**src/rtl/mips_ctrl_fsm.sv**
```systemverilog
// Multi-cycle MIPS control unit: accepts one instruction per handshake and sequences
// DECODE/EXEC/MEM/WB strobes. Define MIPS_CTRL_ADDI_EN to decode opcode 0x08 as addi.
module mips_ctrl_fsm (
    input  logic        clk,
    input  logic        rst_n,
    input  logic [31:0] inst_in,
    input  logic        inst_valid,
    output logic        inst_ready,
    output logic [31:0] inst,
    output logic        RegDst,
    output logic        ALUSrc,
    output logic [3:0]  ALUcontrol,
    output logic        MemRead,
    output logic        MemWrite,
    output logic        MemToReg,
    output logic        RegWrite,
    output logic        done,
    output logic        illegal
);

    localparam logic [2:0] StIdle   = 3'd0;
    localparam logic [2:0] StDecode = 3'd1;
    localparam logic [2:0] StExec   = 3'd2;
    localparam logic [2:0] StMem    = 3'd3;
    localparam logic [2:0] StWb     = 3'd4;

    localparam logic [5:0] OpRtype = 6'h00;
    localparam logic [5:0] OpLw    = 6'h23;
    localparam logic [5:0] OpSw    = 6'h2B;
`ifdef MIPS_CTRL_ADDI_EN
    localparam logic [5:0] OpAddi  = 6'h08;
`endif

    logic [2:0]  state_q, state_d;
    logic [31:0] inst_q, inst_d;
    logic        illegal_q, illegal_d;

    logic [5:0]  opcode, funct;
    logic        dec_legal, dec_regdst, dec_alusrc, dec_memtoreg, dec_lw, dec_sw;
    logic [3:0]  dec_alu;

    assign opcode = inst_q[31:26];
    assign funct  = inst_q[5:0];

    always_comb begin
        dec_legal    = 1'b0;
        dec_regdst   = 1'b0;
        dec_alusrc   = 1'b0;
        dec_memtoreg = 1'b0;
        dec_lw       = 1'b0;
        dec_sw       = 1'b0;
        dec_alu      = 4'b0000;
        case (opcode)
            OpRtype: begin
                dec_regdst = 1'b1;
                dec_legal  = 1'b1;
                case (funct)
                    6'h20:   dec_alu = 4'b0010;
                    6'h22:   dec_alu = 4'b0110;
                    6'h24:   dec_alu = 4'b0000;
                    6'h25:   dec_alu = 4'b0001;
                    6'h2A:   dec_alu = 4'b0111;
                    default: dec_legal = 1'b0;
                endcase
            end
            OpLw: begin
                dec_legal    = 1'b1;
                dec_alu      = 4'b0010;
                dec_alusrc   = 1'b1;
                dec_memtoreg = 1'b1;
                dec_lw       = 1'b1;
            end
            OpSw: begin
                dec_legal  = 1'b1;
                dec_alu    = 4'b0010;
                dec_alusrc = 1'b1;
                dec_sw     = 1'b1;
            end
`ifdef MIPS_CTRL_ADDI_EN
            OpAddi: begin
                dec_legal  = 1'b1;
                dec_alu    = 4'b0010;
                dec_alusrc = 1'b1;
            end
`endif
            default: dec_legal = 1'b0;
        endcase
    end

    always_comb begin
        state_d   = state_q;
        inst_d    = inst_q;
        illegal_d = illegal_q;
        case (state_q)
            StIdle: begin
                if (inst_valid) begin
                    inst_d  = inst_in;
                    state_d = StDecode;
                end
            end
            StDecode: begin
                if (dec_legal) begin
                    state_d = StExec;
                end else begin
                    illegal_d = 1'b1;
                    state_d   = StIdle;
                end
            end
            StExec:  state_d = (dec_lw || dec_sw) ? StMem : StWb;
            StMem:   state_d = dec_lw ? StWb : StIdle;
            StWb:    state_d = StIdle;
            default: state_d = StIdle;
        endcase
    end

    always_ff @(posedge clk or negedge rst_n) begin
        if (!rst_n) begin
            state_q   <= StIdle;
            inst_q    <= 32'd0;
            illegal_q <= 1'b0;
        end else begin
            state_q   <= state_d;
            inst_q    <= inst_d;
            illegal_q <= illegal_d;
        end
    end

    // Everything below depends on state_q and inst_q only, so an asynchronous reset
    // drops every strobe the moment rst_n falls.
    logic active;
    assign active = (state_q != StIdle) && dec_legal;

    always_comb begin
        inst_ready = (state_q == StIdle);
        inst       = inst_q;
        RegDst     = active && dec_regdst;
        ALUSrc     = active && dec_alusrc;
        ALUcontrol = active ? dec_alu : 4'b0000;
        MemToReg   = active && dec_memtoreg;
        MemRead    = dec_legal && dec_lw && ((state_q == StMem) || (state_q == StWb));
        MemWrite   = dec_legal && dec_sw && (state_q == StMem);
        RegWrite   = dec_legal && (state_q == StWb);
        done       = (dec_legal && (state_q == StWb))
                   || (dec_legal && dec_sw && (state_q == StMem))
                   || (!dec_legal && (state_q == StDecode));
        illegal    = illegal_q || (!dec_legal && (state_q == StDecode));
    end

endmodule

```
**config.mk**
```make
export PLATFORM = ihp-sg13g2
export DESIGN_NAME = mips_ctrl_fsm
export DESIGN_NICKNAME = d
export VERILOG_FILES = /design/src/rtl/mips_ctrl_fsm.sv
export SDC_FILE = /design/constraint.sdc
export NUM_CORES = 1
export LEC_CHECK = 0
export BUFFER_PORTS_ARGS = -buffer_cell sg13g2_buf_2
export CORE_MARGIN = 20
export CORE_UTILIZATION = 45
export CTS_BUF_LIST = sg13g2_buf_4 sg13g2_buf_8
export CTS_CLUSTER_SIZE = 7
export DETAILED_ROUTE_END_ITERATION = 16
export PLACE_DENSITY = 0.73
export SYNTH_ARGS = -nofsm -noshare
export SYNTH_HDL_FRONTEND = slang
export SYNTH_SLANG_ARGS = --single-unit
```
**constraint.sdc**
```tcl
create_clock -name clk -period 1.1 [get_ports clk]
set_clock_uncertainty 0.15 [all_clocks]
set_input_delay 0.055 -clock clk [delete_from_list [all_inputs] [get_ports clk]]
set_output_delay 0.055 -clock clk [all_outputs]
set_load 0.005 [all_outputs]
```
==> results.md, run 1 <==
- Minimum clock period: 1370 ps
- Metal2 wire length: around 4300 um
- Rows: 20
- Worst endpoint required time: 1060 ps
- Antenna viol nets, final: 0
- WP buf/inv: 5
- Commonest non-fill, non-tap cell in the layout: buf_2
- First-pass DRT Iterations: 4
- R2R Setup Slk: -270 ps
- Status: finished with violations
- Seq/Total Area, Yosys: 60.1%
- Max-fanout violation count: 0
- Routed via count: around 1.5k
- Initial antenna violation count: 0
- DRC violations left: 0
- Critical setup path kind: flip-flop to flip-flop
- Worst Setup SP: inst[1]
- Peak VDD IR: ~0.0079 V
- Worst slew margin: 90.6%
- CP Cell Sequence: mux2_1 > nor3_2 > a221oi_1 > buf_1 > buf_1 > buf_1 > buf_1 > buf_1 > or2_1
- Number of global-route vias before repair: 1658
- Clk sinks: 36
- Syn Inst Count: ~130
- Startpoint Class: flip-flop
- Wire length on Metal4: approximately 85 um
- Top area cells in the synthesized netlist: dfrbpq_1, mux2_1, nor2_1
- Worst setup margin: -270 ps
- Yosys top cell area share: 60.1%
- Post-DP HPWL: 5560 um
- H-Tree Depth: 3
- FF+latch count, synth: 36
- CTS tree: done
- Most frequent cells in the layout: buf_2, dlygate4sd3_1, mux2_1
- CTS max path bufs: 2
- IO Pins: 80
- Fin. max-slew vios: 0
- Die Footprint: between 10000 and 15000 um^2
- Core area: between 6000 and 7000 um^2
- Slowest-stage cell, CP: a221oi_1
- Critical Path End Type: flip-flop
- Final Hold Viols: 0
- GR Util All Layers: 7.35%
- Crit Path Max Fanout: 4
- RSZ-0062 raised after global routing: true
- Yosys cell types: 30
- Avg Vias per Cell: 5.34
- CTS Buf Count: 9
- Clock Latency Late Sink: 220 ps
- CP dominant cell by count: buf_1
- Leak: between 100 and 150 nW
- Share of layout cells above drive strength 1: roughly 44%
- Power Density: 716 nW/um^2
- First-pass GRT wire length: 11400 um
- Layout fillers: 230
- Layout Nets: approximately 320
- Register Area: 1780 um^2
- Dpl ws: 7.09 ps
- Multi-input logic area: 1150 um^2
- CP arrival: approximately 1300 ps
- Synth area leader: dfrbpq_1
- Clk slew on worst S/H paths: 40 ps
- Total Wirelength: 7770 um
- CP top delay family: buffers and inverters
- Die height: 121 um
- Area of the mapped netlist: 2940 um^2
- CTS root buffer: buf_4
- Reg2Reg Depth: 9
- Area grow syn2layout: 62.9%
- Diodes inserted: 0
- Synth Warn #: 1
- Tap Count: 0
- PortBufs: 78
- Tcrit/Tclk final: 125%
- Mean Syn Cell Area: 23.1 um^2
- Gpl congestion: 0.593
- Initial Utilization: around half
- Failing checks: negative setup slack
- GR Overflow Total: 0
- WL/cell: 26.8 um
- Hold crit path type: flip-flop to flip-flop
- Worst Max-Slew Pin Slew: 237 ps
- Reg2reg start: inst[1]
- Die width: 121 um
- Max capacitance violation total: 0
- Total power: 0.00342 W
- Largest net degree at the start of global routing: 9
- Crit path depth: 9
- Maximum operating frequency: 730 MHz
- Critical Path Sink: illegal_q
- Crit path largest cell delay: about 240 ps
- Mapped Nets: 162
- Metal3 Wirelength: 3400 um
- Iteration-0 DRC Markers: 93
- Critical R2R Capture: illegal_q
- Setup violators final: 13
==> how the worst min path moves through the flow <==
stage / cells after the start / startpoint / endpoint / slack [ps]
2_1_floorplan: 0 / rst_n / illegal_q / 2
6_report: 1 / inst[23] / inst[23] / 170
5_1_grt: 1 / inst[24] / inst[24] / 180
3_3_place_gp: 2 / inst_in[4] / inst[4] / 100
4_1_cts: 4 / inst_valid / state_q[0] / -60
3_5_place_dp: 2 / inst_in[3] / inst[3] / 100
==> state kept, by name, summed over array words and instances (netlist names) <==
register	flops
inst	32
illegal_q	1
state_q	3
==> repair_timing <==
action | in CTS | in global routing
hold endpoints to repair | 38 | 1
setup endpoints to repair | 11 | 36
pin swaps | 12 | 7
gates cloned | 0 | 0
setup buffers | 11 | 9
resized for setup | 19 | 13
hold buffers | 33 | 1
==> layout make-up <==
cell class                      count  share of cell area (%)
Clock inverter                      4                   0.455
Inverter                            3                   0.380
Clock buffer                        9                    2.73
Timing Repair Buffer              155                    35.1
Multi-Input combinational cell     82                    24.0
Tie cell                            1                   0.152
Sequential cell                    36                    37.2
==> synth_stat cells (all sizes together) <==
cell    instances
nor4            2
and2            1
nand2b          3
or4             1
dfrbpq         36
mux2           33
nor2b           4
and4            4
or3             1
nor2           10
a22oi           1
nand4           1
nand3           3
nor3            3
a21oi           4
tielo           1
and3            2
a221oi          1
buf             5
or2             2
o21ai           3
nand2           3
inv             3
==> kinds of logic (layout without fill, tap and decap cells) <==
kind of cell           after synthesis  count (layout)  share of synthesized area [%]
DFF                                 36              36                           60.1
and+or+nand+nor                     40              40                           14.0
other                                1               1                          0.247
buffers and inverters                8             171                           2.22
AOI/OAI and AO/OA                    9               9                           3.03
muxes                               33              33                           20.5
==> report_power, final <==
group          switching (W)  total [W]  internal [W]
logic               0.000268   0.000715      0.000446
registers          0.0000865    0.00210       0.00202
clock network       0.000297   0.000607      0.000310
total               0.000652    0.00342       0.00277
==> metrics by stage <==
stage | utilization (%) | instances | area, um^2 | setup TNS (ps) | hold WS, ps
final | 78.9 | 290 | 4780 | -1900 | 168
after global routing | 78.9 | 290 | 4780 | -2930 | 181
after global placement | 63.0 | 224 | 3820 | 0 | 97.7
after detailed placement | 63.0 | 224 | 3820 | 0 | 99.7
after floorplan | - | 127 | 2940 | 0 | 2.01
after CTS | 76.9 | 281 | 4660 | -1360 | -55.9
==> metal layers <==
metal	GRT usage, %	up-vias	share of wire (%)
Metal2	19.4	725	55
Metal4	0	0	1.1
Metal5	0	-	0
Metal1	-	805	-
Metal3	11.0	19	44
(Power assumes the default switching activity.)
==> inputs of run 2 (changes only) <==
==> constraint.sdc (replaced) <==
create_clock -name clk -period 1.1 [get_ports clk]
set_clock_uncertainty 0.15 [all_clocks]
set_input_delay 0.055 -clock clk [delete_from_list [all_inputs] [get_ports clk]]
set_output_delay 0.055 -clock clk [all_outputs]
set_load 0.05 [all_outputs]
==> run 2 against run 1 <==
Effect of this change: the run ends with negative hold slack, negative setup slack unresolved; sequential share of layout area shrank 1.3 points; core utilization is 3.4 points higher; register-to-register slack better by 250 ps; hold slack lost 230 ps; global-route usage grew 0.12 points; first-iteration DRC count grew 4.3%.
==> results.md, run 2 (synthesis results as in run 1) <==
- Status: finished with violations
- Failing checks: negative hold slack, negative setup slack
- Gpl congestion: between 0.5 and 0.6
- Total Wirelength: 7800 um
- Metal2 wire length: 4470 um
- Iteration-0 DRC Markers: 97
- GR Overflow Total: 0
- Final Hold Viols: 1
- Max-fanout violation count: 0
- Routed via count: around 1.5k
- Largest net degree at the start of global routing: 9
- Share of layout cells above drive strength 1: 47.0%
- WL/cell: 26.3 um
- Global routing usage on Metal2: 20.0%
- Startpoint Class: flip-flop
- Commonest non-fill, non-tap cell in the layout: buf_2
- First-pass DRT Iterations: 4
- Initial Utilization: 48.4%
- Die height: 121 um
- Routing usage on Metal4: less than 1%
- Hold crit path type: primary input to flip-flop
- Rows: 20
- H-Tree Depth: 3
- Wire length on Metal4: 209 um
- Reg2Reg Depth: 7
- Initial antenna violation count: 0
- Most frequent cells in the layout: buf_2, dlygate4sd3_1, mux2_1, buf_1, dfrbpq_1
- Layout fillers: 213
- Tcrit/Tclk final: 123%
- DRC violations left: 0
- Core area: 6060 um^2
- RSZ-0062 raised after global routing: true
- Maximum operating frequency: 738 MHz
- Clock Latency Late Sink: around 210 ps
- Worst Setup SP: inst[2]
- Post-DP HPWL: 5630 um
- Minimum clock period: 1360 ps
- Number of global-route vias before repair: about 1.6k
- Max capacitance violation total: 0
- Worst slew margin: 90.7%
- First-pass GRT wire length: 11500 um
- Die Footprint: 14600 um^2
- WHS: -61.9 ps
- Power Density: 764 nW/um^2
- Critical Path End Type: output port
- CTS hold repair buffers: 33
- Peak VDD IR: 0.0242 V
- Critical R2R Capture: state_q[2]
- Worst setup margin: -256 ps
- Metal3 Wirelength: around 3100 um
- IO Pins: 80
- CTS root buffer: buf_4
- Clk slew on worst S/H paths: 40 ps
- Setup violators final: 13
- Reg2reg start: inst[28]
- Layout Nets: 326
- Tap Count: 0
- Critical Path Sink: done
- Clk sinks: 36
- Critical setup path kind: flip-flop to output port
- R2R Setup Slk: -20 ps
- Final setup TNS: -2140 ps
- Worst endpoint required time: 890 ps
- Crit Path Max Fanout: 4
- Grt peak-use layer: Metal2
- Diodes inserted: 0
- GR Util All Layers: 7.47%
- Avg Vias per Cell: 5.17
- PortBufs: 78
- CTS tree: done
- CP arrival: ~1200 ps
- GR Util Metal3: a little over a tenth
- Fin. max-slew vios: 0
- CTS Buf Count: 9
- Area grow syn2layout: 69.9%
- Worst Max-Slew Pin Slew: 232 ps
- Leak: about 120 nW
- Antenna viol nets, final: 0
- Die width: around 120 um
- CTS max path bufs: 2
- Max reg flops: 32
[run 2: per-stage QoR]
step                      power (W)  cell area, um^2  setup WS, ps  util, %  instances
after floorplan             0.00273             2990          -240        -        127
after global placement      0.00306             3930          3.69     64.8        236
after detailed placement    0.00308             3930         -53.4     64.8        236
after CTS                   0.00380             4880          -258     80.5        290
after global routing        0.00396             4990          -318     82.3        296
final                       0.00381             4990          -256     82.3        296
[run 2: repair_timing]
item	in CTS	in global routing
endpoints found under the hold margin	35	1
gates resized for setup	34	14
pin swaps	9	7
setup endpoints to repair	12	37
setup buffers	5	8
[run 2: final cells by class]
cell class                      instances  area (um^2)  area share [%]
Timing Repair Buffer                  158         1840            36.8
Sequential cell                        36         1790            35.9
Multi-Input combinational cell         82         1160            23.3
Clock buffer                            9          131            2.62
Clock inverter                          7         38.1           0.764
Inverter                                3         23.6           0.473
Tie cell                                1         7.26           0.146
[run 2: worst min path at each step]
| stage | startpoint | cells past startpoint | end |
|---|---|---|---|
| floorplan | rst_n | 0 | illegal_q |
| CTS | inst_valid | 4 | state_q[0] |
| finish | inst_valid | 4 | state_q[0] |
| global route | inst_valid | 4 | state_q[0] |
| global placement | inst_in[19] | 2 | inst[19] |
| detailed placement | inst_in[11] | 2 | inst[11] |
[run 2: per-layer routing]
| layer | part of all wire, % | up-vias |
|---|---|---|
| Metal5 | 0 | - |
| Metal4 | 2.7 | 0 |
| Metal3 | 40 | 32 |
| Metal2 | 57 | 680 |
| Metal1 | - | 819 |
[run 2: worst max-delay path: stages, from the launching register on]
cell and delay [ps]:
dfrbpq_2 190, mux2_1 170, nor3_2 120, a221oi_1 150, or4_1 190, buf_4 110
[run 2: report_power, final]
| part | internal, W | total, W | switching [W] |
|---|---|---|---|
| registers | 0.00202 | 0.00211 | 0.0000866 |
| clock network | 0.000319 | 0.000619 | 0.000300 |
| logic | 0.000452 | 0.00108 | 0.000629 |
==> inputs of run 3 (changes only) <==
Settings changed: CORE_UTILIZATION 45 to 49, PLACE_DENSITY 0.73 to 0.79.
Clock period 1.1 ns to 1.3 ns, I/O delays scaled along.
==> run 3 against run 2 <==
Effect of this change: worst setup slack gained 110 ps; combinational power is 16% lower; the run ends with negative setup slack unresolved; register-to-register slack better by 50 ps; clock power down 11%.
==> results.md, run 3 (synthesis results as in run 1) <==
- Die height: roughly 120 um
- Final Util: 87.3%
- Critical Path End Type: output port
- Max reg flops: 32
- Fin. max-slew vios: 0
- Max-fanout violation count: 0
- CTS root buffer: buf_4
- Initial antenna violation count: 0
- Share of layout cells above drive strength 1: 42.1%
- PortBufs: 78
- CTS max path bufs: 2
- Most frequent cells in the layout: buf_2, dlygate4sd3_1, mux2_1
- Multi-input logic area: between 1000 and 1500 um^2
- RSZ-0062 raised after global routing: true
- Routed via count: 1717
- Worst endpoint required time: 1090 ps
- CP top delay family: simple AND/OR/NAND/NOR gates
- Metal3 Wirelength: 3420 um
- H-Tree Depth: 3
- Worst Max-Slew Pin Slew: 253 ps
- CTS Buf Count: 9
- IO Pins: 80
- Crit Path Max Fanout: 4
- Tap Count: 0
- Commonest non-fill, non-tap cell in the layout: buf_2
- Setup violators final: 9
- Layout fillers: 155
- Tcrit/Tclk final: 111%
- Post-Layout Cell Count: 285
- CP arrival: approximately 1200 ps
- Layout Nets: 315
- Maximum operating frequency: about 700 MHz
- Peak VDD IR: 0.00431 V
- Number of global-route vias before repair: 1566
- Startpoint Class: flip-flop
- First-pass DRT Iterations: 4
- Critical setup path kind: flip-flop to output port
- WP buf/inv: 3
- CP Cell Sequence: buf_8 > buf_1 > and4_2 > and4_2 > or4_1 > buf_8
- Metal2 wire length: 5240 um
- Clk sinks: 36
- Clk slew on worst S/H paths: 40 ps
- Worst setup margin: -148 ps
- Register Area: 1780 um^2
- Leak: 99.4 nW
- Power Density: ~680 nW/um^2
- Diodes inserted: 0
- Minimum clock period: ~1400 ps
- Total Wirelength: approximately 9100 um
- Hold crit path type: flip-flop to flip-flop
- Rows: 19
- Status: finished with violations
- Total power: ~0.0033 W
- Final Hold Viols: 0
- Worst slew margin: 89.9%
- Wire length on Metal4: between 400 and 500 um
- Failing checks: negative setup slack
- WL/cell: 31.9 um
- Max capacitance violation total: 0
- GR Overflow Total: 0
- Area grow syn2layout: 64.1%
- Die width: roughly 120 um
- Core area: 5520 um^2
- Iteration-0 DRC Markers: 117
- Slowest-stage cell, CP: and4_2
- Dpl cells: 214
- DRC violations left: 0
- Avg Vias per Cell: 6.02
- Antenna viol nets, final: 0
- Clock Latency Late Sink: 220 ps
- Crit path largest cell delay: ~230 ps
- Gpl congestion: approximately 0.57
- Largest net degree at the start of global routing: 9
- GR Util All Layers: roughly 8.2%
- CTS tree: done
- Post-DP HPWL: 5490 um
- First-pass GRT wire length: 12000 um
- Die Footprint: 13800 um^2
- Initial Utilization: 53.2%
run 3: layer usage:
metal   part of all wire (%)  vias to the layer above  track usage, %
Metal2                    58                      846            23.5
Metal3                    38                       78            11.1
Metal1                     -                      791               -
Metal5                  0.14                        -               0
Metal4                   4.7                        2               0
run 3: timing repair:
action,in CTS,in global routing
endpoints found under the hold margin,35,0
setup endpoints to repair,9,18
cloned,0,0
setup buffers,9,13
resized for setup,16,20
pin swaps,5,14
hold buffers,34,0
run 3: worst paths after layout:
kind	from	end	slack, ps	depth (start not counted)
max in group asynchronous	rst_n	inst[5]	380	3
max	inst[26]	done	-150	6
min reg2reg	illegal_q	illegal_q	170	1
max reg2reg	inst[31]	state_q[1]	30	7
min	illegal_q	illegal_q	170	1
min in group asynchronous	rst_n	inst[14]	300	2
run 3: final cells by class:
cell class,instances,area share (%)
timing repair buffer,147,35.1
clock buffer,9,2.71
clock inverter,7,0.791
sequential,36,36.9
tie,1,0.151
multi-input combinational,82,23.9
inverter,3,0.339
run 3: metrics by stage:
stage | setup WS, ps | area, um^2 | hold slack (ps) | TNS, ps
after floorplan | -52.3 | 2970 | 12.0 | -123
after global placement | 141 | 3720 | 107 | 0
after detailed placement | 82.7 | 3720 | 108 | 0
after CTS | -62.5 | 4590 | 164 | -164
after global routing | -215 | 4820 | 176 | -1320
final | -148 | 4820 | 167 | -677
run 3: where the power goes:
| part | switching (W) | internal [W] |
|---|---|---|
| Combinational | 0.000539 | 0.000372 |
| Clock | 0.000280 | 0.000270 |
| Sequential | 0.000101 | 0.00171 |
| Total | 0.000920 | 0.00235 |
